The PDK used here is IHP SG13G2 with a modified .lib file: the timing, capacitance and power values were changed, while the .lef, .gds and wire RC files are unchanged. All results below are for the modified .lib, and differ from what the original PDK gives.

$ cat config.mk
export PLATFORM = ihp-sg13g2
export DESIGN_NAME = piso_serializer
export DESIGN_NICKNAME = d
export VERILOG_FILES = /design/src/rtl/shift_reg_pkg.sv /design/src/rtl/bit_counter.sv /design/src/rtl/piso_serializer.sv
export SDC_FILE = /design/constraint.sdc
export NUM_CORES = 1
export LEC_CHECK = 0
export BUFFER_PORTS_ARGS = -buffer_cell sg13g2_buf_2
export CORE_AREA = 25 25 88 91
export DETAILED_ROUTE_END_ITERATION = 6
export DIE_AREA = 0 0 113 116
export LIB_FILES = /design/modified/sg13g2_stdcell_typ_1p20V_25C.lib
export PLACE_DENSITY_LB_ADDON = 0.1
export SETUP_SLACK_MARGIN = 0.02
export SLEW_MARGIN = 0
export SYNTH_ARGS = -nofsm -noshare
export SYNTH_HDL_FRONTEND = slang
export SYNTH_SLANG_ARGS = --single-unit
export TNS_END_PERCENT = 10
$ cat constraint.sdc
create_clock -name clk -period 1.2 [get_ports clk]
set_input_delay 0.12 -clock clk [delete_from_list [all_inputs] [get_ports clk]]
set_output_delay 0.12 -clock clk [all_outputs]
set_load 0.02 [all_outputs]
$ cat src/rtl/shift_reg_pkg.sv
// shift_reg_pkg: shared FSM state type, default width and counter-width helper for the shift stages
package shift_reg_pkg;
  typedef enum logic {IDLE, SHIFT} state_t;
  localparam int DEFAULT_WIDTH = 4;
  function automatic int cnt_width(input int w);
    return $clog2(w + 1);
  endfunction
endpackage

$ cat src/rtl/bit_counter.sv
// bit_counter: clearable up-counter flagging the last bit (count == N-1) of an N-bit frame
module bit_counter
  import shift_reg_pkg::*;
#(
  parameter int N  = DEFAULT_WIDTH,
  parameter int CW = cnt_width(DEFAULT_WIDTH)
) (
  input  logic          clk,
  input  logic          reset_n,
  input  logic          clr,
  input  logic          inc,
  output logic [CW-1:0] cnt,
  output logic          tc
);
  // clear wins over increment so a reload restarts at bit 0
  always_ff @(posedge clk or negedge reset_n)
    if (!reset_n) cnt <= '0;
    else if (clr) cnt <= '0;
    else if (inc) cnt <= cnt + 1'b1;
  assign tc = cnt == CW'(N - 1);
endmodule

$ cat src/rtl/piso_serializer.sv
// piso_serializer: valid/ready parallel-in serial-out stage; define PISO_PARITY_EN to append an even-parity bit
module piso_serializer
  import shift_reg_pkg::*;
#(
  parameter int WIDTH     = DEFAULT_WIDTH,
  parameter bit MSB_FIRST = 1'b1
) (
  input  logic             clk,
  input  logic             reset_n,
  input  logic [WIDTH-1:0] d,
  input  logic             load_valid,
  output logic             load_ready,
  output logic             sout,
  output logic             sout_valid,
  output logic             sout_last,
  output logic             busy
);
`ifdef PISO_PARITY_EN
  localparam int N = WIDTH + 1;
`else
  localparam int N = WIDTH;
`endif
  localparam int CW = cnt_width(WIDTH);
  state_t          state_q, state_d;
  logic [WIDTH-1:0] ord;
  logic [N-1:0]    frm, sh;
  logic [CW-1:0]   cnt;
  logic            tc, acc, adv, fin;
  for (genvar i = 0; i < WIDTH; i++) begin : g_ord
    assign ord[i] = MSB_FIRST ? d[WIDTH-1-i] : d[i];
  end
`ifdef PISO_PARITY_EN
  assign frm = {^d, ord};
`else
  assign frm = ord;
`endif
  assign busy = state_q == SHIFT;
  bit_counter #(.N(N), .CW(CW)) u_cnt (
    .clk(clk), .reset_n(reset_n), .clr(acc || fin), .inc(adv), .cnt(cnt), .tc(tc)
  );
  // state register
  always_ff @(posedge clk or negedge reset_n)
    if (!reset_n) state_q <= IDLE;
    else state_q <= state_d;
  // ready depends only on state, so a word may be taken on the last-bit edge for gap-free reload
  always_comb begin
    fin        = state_q == SHIFT && tc;
    adv        = state_q == SHIFT && !tc;
    load_ready = state_q == IDLE || fin;
    acc        = load_valid && load_ready;
    state_d    = acc ? SHIFT : fin ? IDLE : state_q;
  end
  // frame is held in transmit order; bit 0 of the shift register is always the next bit out
  always_ff @(posedge clk or negedge reset_n)
    if (!reset_n) begin
      sh         <= '0;
      sout       <= 1'b0;
      sout_valid <= 1'b0;
      sout_last  <= 1'b0;
    end else if (acc) begin
      sh         <= frm >> 1;
      sout       <= frm[0];
      sout_valid <= 1'b1;
      sout_last  <= 1'b0;
    end else if (adv) begin
      sh         <= sh >> 1;
      sout       <= sh[0];
      sout_last  <= cnt == CW'(N - 2);
    end else if (fin) begin
      sh         <= '0;
      sout       <= 1'b0;
      sout_valid <= 1'b0;
      sout_last  <= 1'b0;
    end
endmodule

$ cat ihp-sg13g2_excerpts/config.mk
# Some lines of ihp-sg13g2/config.mk
# The design's config.mk overrides what is set with ?=.
export DONT_USE_CELLS += \
sg13g2_lgcp_1 \
sg13g2_sighold \
sg13g2_slgcp_1 \
sg13g2_dfrbp_2
export IO_PLACER_V ?= Metal2
export IO_PLACER_H ?= Metal3
export MIN_ROUTING_LAYER    ?= Metal2
export MAX_ROUTING_LAYER    ?= Metal5
$ cat ihp-sg13g2_excerpts/tech.lef
# Some lines of ihp-sg13g2/lef/sg13g2_tech.lef
LAYER Metal2
  TYPE ROUTING ;
  DIRECTION VERTICAL ;
  PITCH 0.48 ;
  WIDTH 0.20 ;
END Metal2
LAYER Metal3
  TYPE ROUTING ;
  DIRECTION HORIZONTAL ;
  PITCH 0.42 ;
  WIDTH 0.20 ;
END Metal3
LAYER Metal4
  TYPE ROUTING ;
  DIRECTION VERTICAL ;
  PITCH 0.48 ;
  WIDTH 0.20 ;
END Metal4
LAYER Metal5
  TYPE ROUTING ;
  DIRECTION HORIZONTAL ;
  PITCH 0.42 ;
  WIDTH 0.20 ;
END Metal5
# Some lines of ihp-sg13g2/lef/sg13g2_stdcell.lef
SITE CoreSite
  CLASS CORE ;
  SIZE 0.48 BY 3.78 ;
END CoreSite
$ cat ihp-sg13g2_excerpts/setRC.tcl
# Some lines of ihp-sg13g2/setRC.tcl
# Resistance in kohm and capacitance in pF, per um of wire. Final timing uses extracted values instead.
set_layer_rc -layer Metal2 -resistance 2.53519E-03 -capacitance 1.69121E-04
set_layer_rc -layer Metal3 -resistance 1.54329E-03 -capacitance 1.82832E-04
set_layer_rc -layer Metal4 -resistance 6.31424E-04 -capacitance 1.66454E-04
set_layer_rc -layer Metal5 -resistance 6.84051E-04 -capacitance 8.57431E-05
set_wire_rc -signal -resistance 2.07259E-03 -capacitance 1.73072E-04
set_wire_rc -clock -resistance 2.48603E-03 -capacitance 1.44812E-04
$ cat ihp-sg13g2_excerpts/modified/cells.lib
/* modified .lib (not the original values) */
/* Excerpt of the modified library that the flow read. It holds, for a selection of cell families,
   the type with the most instances after synthesis (run 1). Some cells of the worst setup path
   after layout (run 1) are included. Delay tables are given for some arcs of that path, cut to the
   rows and columns near its slews and loads. The other tables are samples, cut to their first index
   points. Other cells, attributes and tables are omitted. */
/* /design/modified/sg13g2_stdcell_typ_1p20V_25C.lib (modified) */
library (sg13g2_stdcell_typ_1p20V_25C) {
  delay_model : table_lookup;
  capacitive_load_unit (1,pf);
  leakage_power_unit : "1pW";
  time_unit : "1ns";
  voltage_unit : "1V";
  nom_voltage : 1.2;
  power_lut_template (POWER_7x7ds1) {
    variable_1 : input_transition_time;
    variable_2 : total_output_net_capacitance;
  }
  lu_table_template (TIMING_DELAY_7x7ds1) {
    variable_1 : input_net_transition;
    variable_2 : total_output_net_capacitance;
  }
  power_lut_template (passive_POWER_7x1ds1) {
    variable_1 : input_transition_time;
  }
  cell (sg13g2_a22oi_1) {
    area : 10.8486;
    cell_leakage_power : 131.922;
    pin (Y) {
      direction : "output";
      function : "!((A1*A2)+(B1*B2))";
      max_capacitance : 0.3;
      timing () {
        related_pin : "A1";
        timing_sense : negative_unate;
        timing_type : combinational;
        cell_rise (TIMING_DELAY_7x7ds1) {
          index_1 ("0.0186, 0.0966, 0.174");
          index_2 ("0.001, 0.0234, 0.039");
          values ( \
            "0.0351489, 0.120607, 0.179232", \
            "0.0533182, 0.142256, 0.201123", \
            "0.0641228, 0.160276, 0.219669" \
          );
        }
      }
      internal_power () {
        related_pin : "B2";
        rise_power (POWER_7x7ds1) {
          index_1 ("0.0186, 0.0966");
          index_2 ("0.001, 0.0234");
          values ( \
            "0.00163384, 0.00178812", \
            "0.00146665, 0.00164536" \
          );
        }
      }
    }
    pin (A1) {
      direction : "input";
      capacitance : 0.00422091;
    }
    pin (A2) {
      direction : "input";
      capacitance : 0.00421014;
    }
    pin (B1) {
      direction : "input";
      capacitance : 0.0041315;
    }
    pin (B2) {
      direction : "input";
      capacitance : 0.00410093;
    }
  }
  cell (sg13g2_and2_1) {
    area : 9.072;
    cell_leakage_power : 118.345;
    pin (X) {
      direction : "output";
      function : "(A*B)";
      max_capacitance : 0.3;
    }
    pin (A) {
      direction : "input";
      capacitance : 0.00289852;
    }
    pin (B) {
      direction : "input";
      capacitance : 0.00289118;
    }
  }
  cell (sg13g2_and2_2) {
    area : 10.8864;
    pin (X) {
      direction : "output";
      function : "(A*B)";
      max_capacitance : 0.6;
      timing () {
        related_pin : "B";
        timing_sense : positive_unate;
        timing_type : combinational;
        cell_fall (TIMING_DELAY_7x7ds1) {
          index_1 ("0.174, 0.3294, 0.6408");
          index_2 ("0.001, 0.0468, 0.078");
          values ( \
            "0.147918, 0.218195, 0.255321", \
            "0.191329, 0.265953, 0.303337", \
            "0.252251, 0.336451, 0.374103" \
          );
        }
      }
    }
    pin (A) {
      direction : "input";
      capacitance : 0.00289405;
    }
    pin (B) {
      direction : "input";
      capacitance : 0.00291067;
    }
  }
  cell (sg13g2_buf_2) {
    area : 9.072;
    pin (X) {
      direction : "output";
      function : "A";
      max_capacitance : 0.6;
      timing () {
        related_pin : "A";
        timing_sense : positive_unate;
        timing_type : combinational;
        cell_rise (TIMING_DELAY_7x7ds1) {
          index_1 ("0.0186, 0.0966, 0.174");
          index_2 ("0.001, 0.0468");
          values ( \
            "0.056629, 0.127464", \
            "0.0944435, 0.16637", \
            "0.11891, 0.192333" \
          );
        }
      }
    }
    pin (A) {
      direction : "input";
      capacitance : 0.00243591;
    }
  }
  cell (sg13g2_buf_4) {
    area : 14.5152;
    cell_leakage_power : 222.654;
    pin (X) {
      direction : "output";
      function : "A";
      max_capacitance : 1.2;
    }
    pin (A) {
      direction : "input";
      capacitance : 0.003443;
    }
  }
  cell (sg13g2_dfrbpq_1) {
    area : 48.9888;
    cell_leakage_power : 331.835;
    pin (Q) {
      direction : "output";
      function : "IQ";
      max_capacitance : 0.3;
      timing () {
        related_pin : "CLK";
        timing_sense : non_unate;
        timing_type : rising_edge;
        cell_rise (TIMING_DELAY_7x7ds1) {
          index_1 ("0.0186, 0.0966");
          index_2 ("0.0234, 0.039");
          values ( \
            "0.230418, 0.275467", \
            "0.27009, 0.315259" \
          );
        }
      }
    }
    pin (CLK) {
      direction : "input";
      capacitance : 0.00351749;
      internal_power () {
        rise_power (passive_POWER_7x1ds1) {
          index_1 ("0.0186, 0.0966");
          values ( \
            "0.00927931, 0.00895482" \
          );
        }
      }
    }
    pin (D) {
      direction : "input";
      capacitance : 0.00180292;
    }
    pin (RESET_B) {
      direction : "input";
      capacitance : 0.00646006;
    }
    ff (IQ,IQN) {
      clear : "RESET_B'";
      clocked_on : "CLK";
      next_state : "D";
    }
  }
  cell (sg13g2_inv_1) {
    area : 5.4432;
    cell_leakage_power : 33.3917;
    pin (Y) {
      direction : "output";
      function : "!(A)";
      max_capacitance : 0.3;
      timing () {
        related_pin : "A";
        timing_sense : negative_unate;
        timing_type : combinational;
        cell_rise (TIMING_DELAY_7x7ds1) {
          index_1 ("0.0186, 0.0966");
          index_2 ("0.001, 0.0234, 0.039");
          values ( \
            "0.0156292, 0.0645216, 0.0973841", \
            "0.0302734, 0.096808, 0.13098" \
          );
        }
      }
    }
    pin (A) {
      direction : "input";
      capacitance : 0.00395708;
    }
  }
  cell (sg13g2_mux2_1) {
    area : 18.144;
    cell_leakage_power : 157.657;
    pin (X) {
      direction : "output";
      function : "(!S*A0)+(S*A1)";
      max_capacitance : 0.3;
      timing () {
        related_pin : "A0";
        timing_sense : positive_unate;
        timing_type : combinational;
        cell_rise (TIMING_DELAY_7x7ds1) {
          index_1 ("0.0186, 0.0966");
          index_2 ("0.001, 0.0234");
          values ( \
            "0.043547, 0.0824729", \
            "0.0631221, 0.102231" \
          );
        }
      }
    }
    pin (A0) {
      direction : "input";
      capacitance : 0.00319763;
    }
    pin (A1) {
      direction : "input";
      capacitance : 0.0033173;
    }
    pin (S) {
      direction : "input";
      capacitance : 0.00580786;
    }
  }
  cell (sg13g2_nand2_1) {
    area : 7.2576;
    cell_leakage_power : 69.0588;
    pin (Y) {
      direction : "output";
      function : "!(A*B)";
      max_capacitance : 0.3;
      internal_power () {
        related_pin : "B";
        rise_power (POWER_7x7ds1) {
          index_1 ("0.0186, 0.0966");
          index_2 ("0.001, 0.0234");
          values ( \
            "0.00130434, 0.001403", \
            "0.00120234, 0.00131197" \
          );
        }
      }
    }
    pin (A) {
      direction : "input";
      capacitance : 0.00369399;
    }
    pin (B) {
      direction : "input";
      capacitance : 0.00381199;
    }
  }
  cell (sg13g2_nand3b_1) {
    area : 12.7008;
    pin (Y) {
      direction : "output";
      function : "!(!A_N*B*C)";
      max_capacitance : 0.3;
      timing () {
        related_pin : "B";
        timing_sense : negative_unate;
        timing_type : combinational;
        cell_fall (TIMING_DELAY_7x7ds1) {
          index_1 ("0.0966, 0.174, 0.3294");
          index_2 ("0.001, 0.0234");
          values ( \
            "0.0777868, 0.216901", \
            "0.0940953, 0.246758", \
            "0.116436, 0.298291" \
          );
        }
      }
    }
    pin (A_N) {
      direction : "input";
      capacitance : 0.00284488;
    }
    pin (B) {
      direction : "input";
      capacitance : 0.00380556;
    }
    pin (C) {
      direction : "input";
      capacitance : 0.003827;
    }
  }
  cell (sg13g2_nor2_2) {
    area : 10.8864;
    cell_leakage_power : 131.03;
    pin (Y) {
      direction : "output";
      function : "!(A+B)";
      max_capacitance : 0.3;
      timing () {
        related_pin : "A";
        timing_sense : negative_unate;
        timing_type : combinational;
        cell_rise (TIMING_DELAY_7x7ds1) {
          index_1 ("0.0186, 0.0966");
          index_2 ("0.001, 0.0234");
          values ( \
            "0.0405764, 0.109389", \
            "0.0646099, 0.141005" \
          );
        }
      }
    }
    pin (A) {
      direction : "input";
      capacitance : 0.00649972;
    }
    pin (B) {
      direction : "input";
      capacitance : 0.00627684;
    }
  }
  cell (sg13g2_o21ai_1) {
    area : 9.072;
    cell_leakage_power : 77.2504;
    pin (Y) {
      direction : "output";
      function : "!((A1+A2)*B1)";
      max_capacitance : 0.3;
      timing () {
        related_pin : "A1";
        timing_sense : negative_unate;
        timing_type : combinational;
        cell_rise (TIMING_DELAY_7x7ds1) {
          index_1 ("0.0186, 0.0966");
          index_2 ("0.001, 0.0234, 0.039");
          values ( \
            "0.0534732, 0.178902, 0.264787", \
            "0.0762786, 0.204826, 0.290938" \
          );
        }
      }
    }
    pin (A1) {
      direction : "input";
      capacitance : 0.00320297;
    }
    pin (A2) {
      direction : "input";
      capacitance : 0.00317357;
    }
    pin (B1) {
      direction : "input";
      capacitance : 0.00304915;
    }
  }
  cell (sg13g2_or2_1) {
    area : 9.072;
    cell_leakage_power : 55.1496;
    pin (X) {
      direction : "output";
      function : "(A+B)";
      max_capacitance : 0.3;
      timing () {
        related_pin : "A";
        timing_sense : positive_unate;
        timing_type : combinational;
        cell_rise (TIMING_DELAY_7x7ds1) {
          index_1 ("0.0186, 0.0966");
          index_2 ("0.001, 0.0234, 0.039");
          values ( \
            "0.0535484, 0.116224, 0.157485", \
            "0.0888539, 0.152027, 0.193338" \
          );
        }
      }
    }
    pin (A) {
      direction : "input";
      capacitance : 0.00306125;
    }
    pin (B) {
      direction : "input";
      capacitance : 0.00284843;
    }
  }
  cell (sg13g2_xor2_1) {
    area : 14.5152;
    cell_leakage_power : 107.194;
    pin (X) {
      direction : "output";
      function : "(A^B)";
      max_capacitance : 0.3;
      timing () {
        related_pin : "A";
        timing_sense : non_unate;
        timing_type : combinational;
        cell_rise (TIMING_DELAY_7x7ds1) {
          index_1 ("0.0186, 0.0966, 0.174");
          index_2 ("0.001, 0.0234, 0.039");
          values ( \
            "0.0528536, 0.1716, 0.25293", \
            "0.0786056, 0.20139, 0.282984", \
            "0.094365, 0.226467, 0.308744" \
          );
        }
      }
    }
    pin (A) {
      direction : "input";
      capacitance : 0.00540055;
    }
    pin (B) {
      direction : "input";
      capacitance : 0.00482747;
    }
  }
}
# results with the modified .lib
==> Yosys cells after proc, flatten, opt, wreduce, memory -nomap -nowiden <==
Index checks and enable logic that the tools add are counted.
{ "classes": {"reduce_logical": 10, "bitwise_logic": 1, "muxes": 13, "eq_ne": 3, "n_addsub": 1} }
{ "ops": {"columns": ["operator", "n"], "rows": [
  ["$mux 4", 3],
  ["$mux 1", 8],
  ["$eq 3x2->1 const B", 2],
  ["$mux 3", 2],
  ["$reduce_bool 2->1", 2],
  ["$add 3x1->3 const B", 1],
  ["$logic_and 1x1->1", 3],
  ["$reduce_bool 3->1", 1],
  ["$logic_or 1x1->1", 2],
  ["$ne 2x2->1 const B", 1],
  ["$reduce_and 2->1", 1],
  ["$logic_not 1->1", 1],
  ["$not 1->1", 1]
]} }
{ "totals": {"out_inout_bits": 5, "register_bits": 11} }

==> Logic depth before layout (Yosys ltp) <==
Gate-level depths: netlist (run 1).
{ "logic_depth": {"depth_word": 6, "mapped_depth": 4, "mapped_depth_nobuf": 3} }

==> Modules after synthesis <==
Synthesis (run 1) repeated with hierarchy kept, for this count alone.
{ "unflattened": {"hier_cells": 40, "hier_area_um2": 745.6} }
{ "modules_own_cells": {"columns": ["module", "area_each_um2", "cells_per_inst", "instances"], "rows": [
  ["piso_serializer", 502.5, 27, 1],
  ["bit_counter", 243.1, 13, 1]
]} }

==> Worst setup path after synthesis (run 1) <==
No wires, ideal clock.
{ "synth_path": {"path_kind": "reg-to-reg", "from": "register u_cnt.cnt[0]", "to": "register state_q, in the netlist busy", "t_arrival_ns": 0.643, "synth_period_minus_slack_ns": 0.767, "n_path_buf": 0, "setup_time_ns": 0.124, "path_stages_with_launch": 4, "required_ns": 1.076, "path_slack_ns": 0.433, "path_cell_list": "dfrbpq_1 > nand3b_1 > and2_2 > or2_1"} }
{ "synth_between": {"elab_chain_len": 5} }
{ "synth_lines": {"columns": ["item", "line_no", "rtl"], "rows": [
  ["from (decl)", "bit_counter.sv:12", "output logic [CW-1:0] cnt,"],
  ["from (signal assigned)", "bit_counter.sv:19", "else if (inc) cnt <= cnt + 1'b1;"],
  ["$eq 3x2->1 (*)", "bit_counter.sv:20", "assign tc = cnt == CW'(N - 1);"],
  ["$logic_and 1x1->1 (*)", "piso_serializer.sv:47", "fin = state_q == SHIFT && tc;"],
  ["$logic_or 1x1->1", "piso_serializer.sv:49", "load_ready = state_q == IDLE || fin;"],
  ["$logic_and 1x1->1", "piso_serializer.sv:50", "acc = load_valid && load_ready;"],
  ["$mux 1 / $reduce_bool 2->1 (equally long branches)", null, null],
  ["to (signal assigned)", "piso_serializer.sv:44", "else state_q <= state_d;"],
  ["to (decl)", "piso_serializer.sv:24", "state_t state_q, state_d;"]
]} }
Mark *: on every way between the ends. The rest lies on a longest branch, timed or not.
A chain may end at the register's enable or synchronous reset.

==> Worst setup path after layout (run 1) <==
{ "layout_path": {"from": "register u_cnt.cnt[0]", "to": "output port load_ready"} }
{ "layout_between": {"elab_chain_len": 3} }
{ "layout_lines": {"columns": ["item", "line_no", "rtl"], "rows": [
  ["$eq 3x2->1", "bit_counter.sv:20", null],
  ["$logic_and 1x1->1", "piso_serializer.sv:47", null],
  ["$logic_or 1x1->1", "piso_serializer.sv:49", null],
  ["to (decl)", "piso_serializer.sv:12", "output logic load_ready,"]
]} }
Every way passes these cells.

==> The excerpt's cells in the synthesized netlist (run 1) <==
{ "synth_cells_by_type": {"columns": ["lib_cell", "n", "total_area_um2"], "rows": [
  ["dfrbpq_1", 9, 440.9],
  ["nand2_1", 7, 50.8],
  ["a22oi_1", 4, 43.4],
  ["o21ai_1", 4, 36.3],
  ["and2_1", 3, 27.2],
  ["inv_1", 2, 10.9],
  ["mux2_1", 1, 18.1],
  ["buf_4", 1, 14.5],
  ["xor2_1", 1, 14.5],
  ["nand3b_1", 1, 12.7],
  ["and2_2", 1, 10.9],
  ["nor2_2", 1, 10.9],
  ["or2_1", 1, 9.1],
  ["other types (5)", 5, 47.2],
  ["total", 41, 747.4]
]} }

==> Cell delays on the worst setup path of the routed design (run 1) <==
Extracted parasitics: loads include the wires, and delays are computed at the effective capacitance, not at the whole load.
{ "layout_path_start": {"path_kind": "reg-to-output", "launch_clock_arrival_ns": 0.1597} }
{ "layout_path_arcs": {"columns": ["lib_cell", "arc", "edge_in_out", "wire_delay_in_ns", "input_transition_ns", "load_pF", "cell_delay_ns", "t_out_ns"], "rows": [
  ["dfrbpq_1", "CLK -> Q", "rise -> rise", 0.0000, 0.0583, 0.0283, 0.2647, 0.4244],
  ["nand3b_1", "B -> Y", "rise -> fall", 0.0003, 0.1255, 0.0192, 0.2011, 0.6258],
  ["and2_2", "B -> X", "fall -> fall", 0.0004, 0.1789, 0.0259, 0.1873, 0.8135],
  ["inv_1", "A -> Y", "fall -> rise", 0.0003, 0.0596, 0.0028, 0.0281, 0.8419],
  ["buf_2", "A -> X", "rise -> rise", 0.0000, 0.0211, 0.0230, 0.0917, 0.9336]
]} }
{ "layout_path_end": {"t_arrival_ns": 0.9339, "required_ns": 1.0800, "path_slack_ns": 0.1461} }

# results with the modified .lib
==> results.md, run 1 <==
Finish
* **layout cell share with drive strength beyond 1** 30.4%
* **Filler Cells Inserted** 302
* **layout net count** 64
* **total area of sequential cells** 441 um2
* **combined area of the multi-input logic cells** 274 um2
* **relative area change from synthesis to final layout** 18.0%
* **final instance count without filler cells** 56
* **most frequent cells in the layout** sg13g2_buf_2, sg13g2_dfrbpq_1, sg13g2_nand2_1
* **post-layout instance area** 882 um2
* **most frequent standard cell in the layout excluding fill and tap cells** sg13g2_buf_2
* **final core utilization** 22.0%
* **number of antenna diodes** 0

Drt
* **routed via count divided by cell count** 5.43
* **detailed-route via count** 304
* **Total Routed Length** 1380 um
* **residual antenna-violating net count after detailed routing** 0
* **detailed router's first-iteration violation count** 13
* **Pre-Repair DR Iteration Count** 2
* **DR DRC count** 0
* **detail-routed net length per standard cell** 24.7 um

Placed design
* **placed cell area** 840 um2
* **number of cells after detailed placement** 52
* **Port Buffer Count** 11
* **Routability Congestion** 0.470
* **HPWL after DPL** 1150 um
* **worst setup slack before clock tree synthesis** 0.332 ns

Timing
* **final cycle utilization of the critical path** 87.8%
* **endpoints failing hold** 0
* **Final Slew Violations** 0
* **final total negative setup slack** 0 ns
* **Peak Freq** 0.949 GHz
* **worst clock skew** 0.000168 ns
* **slew margin rel.** 92.3%
* **least setup slack across all paths after layout** 0.146 ns
* **unrepaired setup endpoints after global routing** false
* **number of max-fanout violations in the final report** 0
* **total of endpoints with negative setup slack in the final report** 0
* **time the worst path needs with I/O delays and setup** 1.05 ns
* **transition time at the pin with the least slew margin** 0.193 ns

GRT
* **pin count of the biggest net entering global routing** 9
* **total global-route track usage** 1.60%
* **global-route wire length before repair** 2040 um
* **overall overflow remaining after global route** 0
* **vias in the first global route** 329
* **number of antenna violations at the first check in global routing** 0

Worst setup path
* **reg2reg setup slack** 0.33 ns
* **worst endpoint required time** 1.08 ns
* **destination of the worst register-to-register timing path** busy
* **RR Startpoint** u_cnt.cnt[0]
* **Crit Path Category** register to primary output
* **top fanout value on the critical path** 6
* **reg2reg path depth** 3
* **crit path DAT** 0.93 ns
* **crit end category** primary output
* **element type at the critical path start** register
* **Worst Setup SP** u_cnt.cnt[0]

Min path
* **class of the tightest hold or removal check** primary input to register
* **worst hold endpoint** sh[1]
* **hold depth** 3
* **min-delay src** d[1]

Yosys
* **proportion of synthesized chip area in sequential cells** 59.0%
* **post-synthesis cell count** 41
* **average size of a mapped cell** 18.2 um2
* **commonest register cell after synthesis** sg13g2_dfrbpq_1
* **Cell Area, Synth** 748 um2
* **flop and latch count out of synthesis** 9
* **nets in the synthesized netlist** 48
* **count of yosys warnings during synthesis** 1
* **Distinct cells, synth** 18

Clock tree
* **count of hold-fix buffers inserted at cts** 0
* **number of CTS-inserted buffers** 3
* **cts repair resizes** 0
* **clock tree buffer depth** 2
* **clock-pin slew on the worst setup and hold paths** 0.06 ns
* **clock tree from TritonCTS** done
* **CTS root buf** sg13g2_buf_2
* **H-Tree Level Count** 1
* **postcts setup bufs** 0
* **later-pin clock latency in the skew report** 0.16 ns
* **CTS sink count** 9

Floorplanning
* **total core area** 0.00401 mm2
* **Vert. Die Dim** 116 um
* **DIE AREA** 0.0131 mm2
* **FP Rows** 17
* **I/O pin count** 12
* **starting utilization of the core area** 18.6%
* **number of tap cells inserted** 0
* **width of the die** 113 um

Power and ir drop
* **leakage power** 162 nW
* **power density cells** 993 mW/mm2
* **VDD IR max** 0.00569 V

Outcome
* **outcome** completed

Job
* **Max Cap Violations** 0

## worst max-delay path, cell delays in order (launching register included)
cell             delay [ns]
sg13g2_dfrbpq_1        0.26
sg13g2_nand3b_1        0.20
sg13g2_and2_2          0.19
sg13g2_inv_1           0.03
sg13g2_buf_2           0.09
## synthesized netlist by cell type (2+ instances only)
master / instances / area share, %
sg13g2_a22oi_1: 4 / 5.8
sg13g2_and2_1: 3 / 3.6
sg13g2_dfrbpq_1: 9 / 59
sg13g2_inv_1: 2 / 1.5
sg13g2_nand2_1: 7 / 6.8
sg13g2_o21ai_1: 4 / 4.9
## final cells by class
type                       instances  area share [%]
sequential                         9            50.0
multi-input combinational         28            31.1
timing repair buffer              13            13.0
clock buffer                       4            4.73
inverter                           2            1.23
## registers in the layout, summed over array words and instances, names as in the netlist
register and cells:
sh 3, u_cnt.cnt 3, busy 1, sout 1
sout_last 1
## worst max-delay path by stage
stage | endpoint | slack (ns)
final | load_ready | 0.15
after global routing | load_ready | 0.06
after CTS | load_ready | 0.13
after detailed placement | load_ready | 0.33
after global placement | load_ready | 0.33
after floorplan | busy | 0.43
## cells by family after synthesis
family	share of synthesized area (%)
AO/OA/AOI/OAI	13.6
XOR/XNOR	1.94
buffers and inverters	4.37
flip-flops	59.0
multiplexers	2.43
AND/OR/NAND/NOR	18.7
## power breakdown
part           total (W)  switching [W]  internal, W
clock network   0.000109      0.0000685    0.0000405
registers       0.000519      0.0000623     0.000456
logic           0.000248       0.000167    0.0000804
total           0.000876       0.000298     0.000577
## routing by layer
layer,wire length (um),track usage [%],up-vias
Metal1,-,-,175
Metal2,716,3.38,129
Metal3,664,3.02,0
Metal4,0,0,0
Metal5,0,0,-
## through the flow
stage,total power [W],hold slack [ns]
final,0.000876,0.122
after global routing,0.000939,0.112
after CTS,0.000893,0.110
after detailed placement,0.000780,0.278
after global placement,0.000791,0.276
after floorplan,0.000697,0.217
Note: power is estimated with default switching activity, not from simulation.
==> run 2, diff against run 1 <==
--- a/config.mk
+++ b/config.mk
@@ -6,9 +6,10 @@
 export NUM_CORES = 1
 export LEC_CHECK = 0
 export BUFFER_PORTS_ARGS = -buffer_cell sg13g2_buf_2
-export CORE_AREA = 25 25 88 91
+export CAP_MARGIN = 20
+export CORE_AREA = 24 24 87 90
 export DETAILED_ROUTE_END_ITERATION = 6
-export DIE_AREA = 0 0 113 116
+export DIE_AREA = 0 0 111 114
 export LIB_FILES = /design/modified/sg13g2_stdcell_typ_1p20V_25C.lib
 export PLACE_DENSITY_LB_ADDON = 0.1
 export SETUP_SLACK_MARGIN = 0.02
# results with the modified .lib
==> run 2 against run 1 <==
Sequential power decreased by 1%. Clock skew up 0.0035 ns. Critical path type unchanged. Register-to-register slack is essentially flat. First-iteration DRC count fell by 54%. Cell count unchanged. Final area did not move. Power rose by 1.1%. Non-clock buffer count did not move. Largest cell class unchanged.
==> results.md, run 2 (synthesis results as in run 1) <==
Timing
* **unrepaired setup endpoints after global routing** false
* **Final Slew Violations** 0, unchanged
* **transition time at the pin with the least slew margin** 0.283 ns, +0.0899 ns
* **final cycle utilization of the critical path** 89.0%, +1.2 points
* **slew margin rel.** 88.7%, -3.6 points
* **number of max-fanout violations in the final report** 0, unchanged
* **final hold slack** 0.111 ns, -0.0112 ns
* **Peak Freq** 0.936 GHz, -1.3%
* **endpoints failing hold** 0, unchanged
* **final total negative setup slack** 0 ns, unchanged
* **worst clock skew** 0.00366 ns, +0.00349 ns
* **total of endpoints with negative setup slack in the final report** 0, unchanged
* **time the worst path needs with I/O delays and setup** 1.07 ns, +0.0142 ns

Worst setup path
* **worst endpoint required time** 1.08 ns, about the same
* **reg2reg path depth** 3, unchanged
* **crit end category** primary output
* **Crit Path Category** register to primary output
* **crit path DAT** 0.95 ns, +0.02 ns
* **top fanout value on the critical path** 6, unchanged
* **element type at the critical path start** register

Power and ir drop
* **overall power after layout** 0.000885 W, +1.1%
* **power density cells** 1000 mW/mm2, +1.1%
* **leakage power** 152 nW, -6.2%
* **VDD IR max** 0.00305 V, -46%

Placed design
* **Routability Congestion** 0.497, +5.9%
* **Port Buffer Count** 11, unchanged
* **HPWL after DPL** 1160 um, +0.82%

Clock tree
* **clock tree buffer depth** 2, unchanged
* **number of CTS-inserted buffers** 3, unchanged
* **cts repair resizes** 0, unchanged
* **CTS root buf** sg13g2_buf_2
* **CTS sink count** 9, unchanged
* **postcts setup bufs** 0, unchanged
* **later-pin clock latency in the skew report** 0.16 ns, about the same
* **clock-pin slew on the worst setup and hold paths** 0.07 ns, about the same
* **H-Tree Level Count** 1, unchanged
* **clock tree from TritonCTS** done
* **count of hold-fix buffers inserted at cts** 0, unchanged

Drt
* **residual antenna-violating net count after detailed routing** 0, unchanged
* **detailed-route via count** 320, +5.3%
* **Pre-Repair DR Iteration Count** 2, unchanged
* **DR DRC count** 0, unchanged
* **detail-routed net length per standard cell** 26.5 um, +7.4%
* **detailed router's first-iteration violation count** 6, -7
* **Total Routed Length** 1480 um, +7.4%
* **routed via count divided by cell count** 5.71, +5.3%

GRT
* **total global-route track usage** 1.77%, +0.18 points
* **number of antenna violations at the first check in global routing** 0, unchanged
* **pin count of the biggest net entering global routing** 9, unchanged
* **overall overflow remaining after global route** 0, unchanged
* **global-route wire length before repair** 2280 um, +12%
* **vias in the first global route** 359, +9.1%

Finish
* **most frequent standard cell in the layout excluding fill and tap cells** sg13g2_buf_2
* **layout cell share with drive strength beyond 1** 30.4%, unchanged
* **top flop regs** sh x3, u_cnt.cnt x3
* **relative area change from synthesis to final layout** 18.0%, unchanged
* **number of antenna diodes** 0, unchanged
* **most frequent cells in the layout** sg13g2_buf_2, sg13g2_dfrbpq_1, sg13g2_nand2_1
* **layout net count** 64, unchanged

Floorplanning
* **I/O pin count** 12, unchanged
* **number of tap cells inserted** 0, unchanged
* **total core area** 0.00380 mm2, -5.2%
* **DIE AREA** 0.0127 mm2, -3.5%
* **Vert. Die Dim** 114 um, -1.7%
* **starting utilization of the core area** 19.7%, +1.0 points
* **FP Rows** 16, -1
* **width of the die** 111 um, -1.8%

Min path
* **hold depth** 3, unchanged
* **class of the tightest hold or removal check** primary input to register

Job
* **Max Cap Violations** 0, unchanged

Outcome
* **outcome** completed

[run 2: cell counts in the layout (fill, tap and decap cells not counted)]
Identical to the previous run, type by type.
[run 2: layout make-up]
cell class                 count  area [um2]
clock buffer                   4        41.7
fill                         284        2920
inverter                       2        10.9
multi-input combinational     28         274
sequential                     9         441
timing repair buffer          13         114
[run 2: final timing paths]
check,from,to,slack [ns]
setup / recovery,u_cnt.cnt[0],load_ready,0.13
hold / removal,d[2],sh[0],0.11
setup reg to reg,u_cnt.cnt[0],busy,0.32
hold reg to reg,sout_last,sout_last,0.29
max in group asynchronous,reset_n,sout,0.73
min in group asynchronous,reset_n,sh[2],0.12
[run 2: power breakdown]
group,switching [W],internal [W]
Clock,0.0000762,0.0000406
Sequential,0.0000585,0.000456
Combinational,0.000174,0.0000804
Total,0.000309,0.000577
[run 2: stage by stage]
step	instance area, um2	cells	worst slack (ns)	util [%]
after CTS	882	56	0.0837	23.2
after floorplan	748	41	0.433	-
after detailed placement	840	52	0.301	22.1
after global placement	840	52	0.316	22.1
after global routing	882	56	0.0329	23.2
final	882	56	0.132	23.2
[run 2: worst max-delay path: stages (launching register included)]
cell             delay [ns]
sg13g2_dfrbpq_1        0.27
sg13g2_nand3b_1        0.21
sg13g2_and2_2          0.19
sg13g2_inv_1           0.03
sg13g2_buf_2           0.09
[run 2: routing by layer]
layer / global-route usage [%] / routed length [um]
Metal2: 3.55 / 690
Metal3: 3.52 / 793
Metal4: 0 / 0
Metal5: 0 / 0
==> run 3, diff against run 2 <==
==> constraint.sdc (replaced) <==
create_clock -name clk -period 0.9 [get_ports clk]
set_input_delay 0.09 -clock clk [delete_from_list [all_inputs] [get_ports clk]]
set_output_delay 0.09 -clock clk [all_outputs]
set_load 0.02 [all_outputs]
# results with the modified .lib
==> run 3 against run 2 <==
Die area unchanged. Core utilization up 1.8 points. Register-to-register slack got worse by 0.20 ns. Power is 42% higher. Flip-flop and latch count stayed put. First-iteration DRC count rose to 4.0 times the previous value. Non-clock buffer count up 8. Cell count grew 14%. Final area increased by 7.8%. Setup slack got worse by 0.044 ns. Clock power increased by 36%.
==> results.md, run 3 (synthesis results as in run 1) <==
Worst setup path
* **element type at the critical path start** register
* **worst path bufs/invs** 2, unchanged
* **reg2reg setup slack** 0.12 ns, -0.20 ns
* **destination of the worst register-to-register timing path** busy
* **RR Startpoint** u_cnt.cnt[1]
* **Top delay family on crit path** flip-flops
* **worst endpoint required time** 0.81 ns, -0.27 ns
* **Crit Path Category** register to primary output
* **Worst Setup SP** u_cnt.cnt[1]
* **Critical Path Sink** load_ready
* **cell with the largest stage delay on the worst path** sg13g2_dfrbpq_2
* **Stages on worst setup path** 4, unchanged
* **crit path DAT** 0.72 ns, -0.23 ns
* **top fanout value on the critical path** 4, -2
* **ordered cell list for the critical path** nand3b_1, and2_2, inv_1, buf_2
* **reg2reg path depth** 4, +1
* **Largest stage delay, worst path** 0.22 ns, -0.05 ns
* **crit end category** primary output

Finish
* **layout net count** 72, +13%
* **top flop regs** sh x3, u_cnt.cnt x3
* **final instance count without filler cells** 64, +14%
* **Filler Cells Inserted** 287, +1.1%
* **number of antenna diodes** 0, unchanged
* **post-layout instance area** 951 um2, +7.8%
* **final core utilization** 25.0%, +1.8 points
* **combined area of the multi-input logic cells** 274 um2, unchanged
* **most frequent cells in the layout** sg13g2_buf_2, sg13g2_buf_1, sg13g2_nand2_1
* **total area of sequential cells** 448 um2, +1.6%
* **relative area change from synthesis to final layout** 27.2%
* **most frequent standard cell in the layout excluding fill and tap cells** sg13g2_buf_2
* **layout cell share with drive strength beyond 1** 35.9%, +5.6 points

Drt
* **residual antenna-violating net count after detailed routing** 0, unchanged
* **Metal4 Routed Length** 8 um, +8 um
* **detail-routed net length per standard cell** 25.9 um, -2.4%
* **Pre-Repair DR Iteration Count** 4, +2
* **sum of Metal3 wire segment lengths after detailed routing** 847 um, +6.8%
* **detailed router's first-iteration violation count** 24, +18
* **routed via count divided by cell count** 5.42, -5.1%
* **wire length the detailed router placed on Metal2** 793 um, +15%
* **Total Routed Length** 1660 um, +12%
* **detailed-route via count** 347, +8.4%
* **DR DRC count** 0, unchanged

Timing
* **endpoints failing hold** 0, unchanged
* **total of endpoints with negative setup slack in the final report** 0, unchanged
* **number of max-fanout violations in the final report** 0, unchanged
* **unrepaired setup endpoints after global routing** false
* **final cycle utilization of the critical path** 90.2%
* **Final Slew Violations** 0, unchanged
* **transition time at the pin with the least slew margin** 0.201 ns, -0.0818 ns
* **slew margin rel.** 92.0%, +3.3 points
* **time the worst path needs with I/O delays and setup** 0.812 ns
* **Peak Freq** 1.23 GHz
* **final total negative setup slack** 0 ns, unchanged
* **worst clock skew** 0.00536 ns, +0.00170 ns

GRT
* **pin count of the biggest net entering global routing** 9, unchanged
* **global-route wire length before repair** 2330 um, +1.9%
* **vias in the first global route** 359, unchanged
* **total global-route track usage** 1.87%, +0.099 points
* **overall overflow remaining after global route** 0, unchanged
* **number of antenna violations at the first check in global routing** 0, unchanged

Outcome
* **outcome** completed

Min path
* **class of the tightest hold or removal check** primary input to register
* **min-delay src** d[1]

Clock tree
* **clock tree from TritonCTS** done
* **later-pin clock latency in the skew report** 0.17 ns, about the same
* **CTS sink count** 9, unchanged
* **H-Tree Level Count** 1, unchanged
* **CTS root buf** sg13g2_buf_2
* **number of CTS-inserted buffers** 3, unchanged
* **count of hold-fix buffers inserted at cts** 0, unchanged
* **clock-pin slew on the worst setup and hold paths** 0.07 ns, about the same
* **clock tree buffer depth** 2, unchanged

Floorplanning
* **width of the die** 111 um, unchanged
* **Vert. Die Dim** 114 um, unchanged
* **FP Rows** 16, unchanged
* **starting utilization of the core area** 19.7%, unchanged
* **DIE AREA** 0.0127 mm2, unchanged
* **number of tap cells inserted** 0, unchanged
* **total core area** 0.00380 mm2, unchanged
* **I/O pin count** 12, unchanged

Power and ir drop
* **VDD IR max** 0.00465 V, +52%
* **power density cells** 1320 mW/mm2, +31%
* **leakage power** 148 nW, -2.7%
* **overall power after layout** 0.00125 W, +42%

Placed design
* **placed cell area** 851 um2, +1.3%
* **number of cells after detailed placement** 53, +1.9%
* **Port Buffer Count** 11, unchanged
* **HPWL after DPL** 1090 um, -6.3%
* **Routability Congestion** 0.499, +0.32%

Job
* **Max Cap Violations** 0, unchanged

run 3: tightest hold or removal path: stages:
cell	delay, ns
sg13g2_buf_2	0.06
sg13g2_nand2_1	0.03
sg13g2_o21ai_1	0.04
run 3: worst min-delay path by stage:
stage / end / slack [ns] / cells past startpoint
4_1_cts: sh[1] / 0.07 / 3
3_5_place_dp: sh[1] / 0.26 / 3
5_1_grt: sh[2] / 0.06 / 3
3_3_place_gp: sh[2] / 0.26 / 1
2_1_floorplan: busy / 0.19 / 0
6_report: sh[1] / 0.07 / 3
run 3: area by class of cell:
type	count	area share, %
flip-flops and latches	9	47.1
multi-input cells	28	28.8
repair buffers	21	18.5
clock buffers	4	4.39
inverters	2	1.15
run 3: layer usage:
| metal | track usage (%) | vias to the layer above | part of all wire [%] |
|---|---|---|---|
| Metal4 | 0 | 2 | 0.48 |
| Metal1 | - | 190 | - |
| Metal2 | 3.63 | 149 | 48 |
| Metal5 | 0 | - | 0.36 |
| Metal3 | 3.81 | 6 | 51 |
run 3: stage by stage:
step	hold slack [ns]	worst slack, ns
4_1_cts	0.0663	0.0398
2_1_floorplan	0.187	0.133
3_5_place_dp	0.259	0.169
5_1_grt	0.0579	0.0182
6_report	0.0736	0.0879
3_3_place_gp	0.260	0.141
run 3: what timing repair did:
action | 4_1_cts | 5_1_grt
setup endpoints to repair | 1 | 1
setup buffers | 1 | 6
gates resized for setup | 3 | 1
run 3: report_power, final:
group          switching, W  internal (W)  total [W]
combinational      0.000280      0.000133   0.000413
sequential        0.0000649      0.000617   0.000682
clock              0.000105     0.0000542   0.000159
total              0.000450      0.000804    0.00125
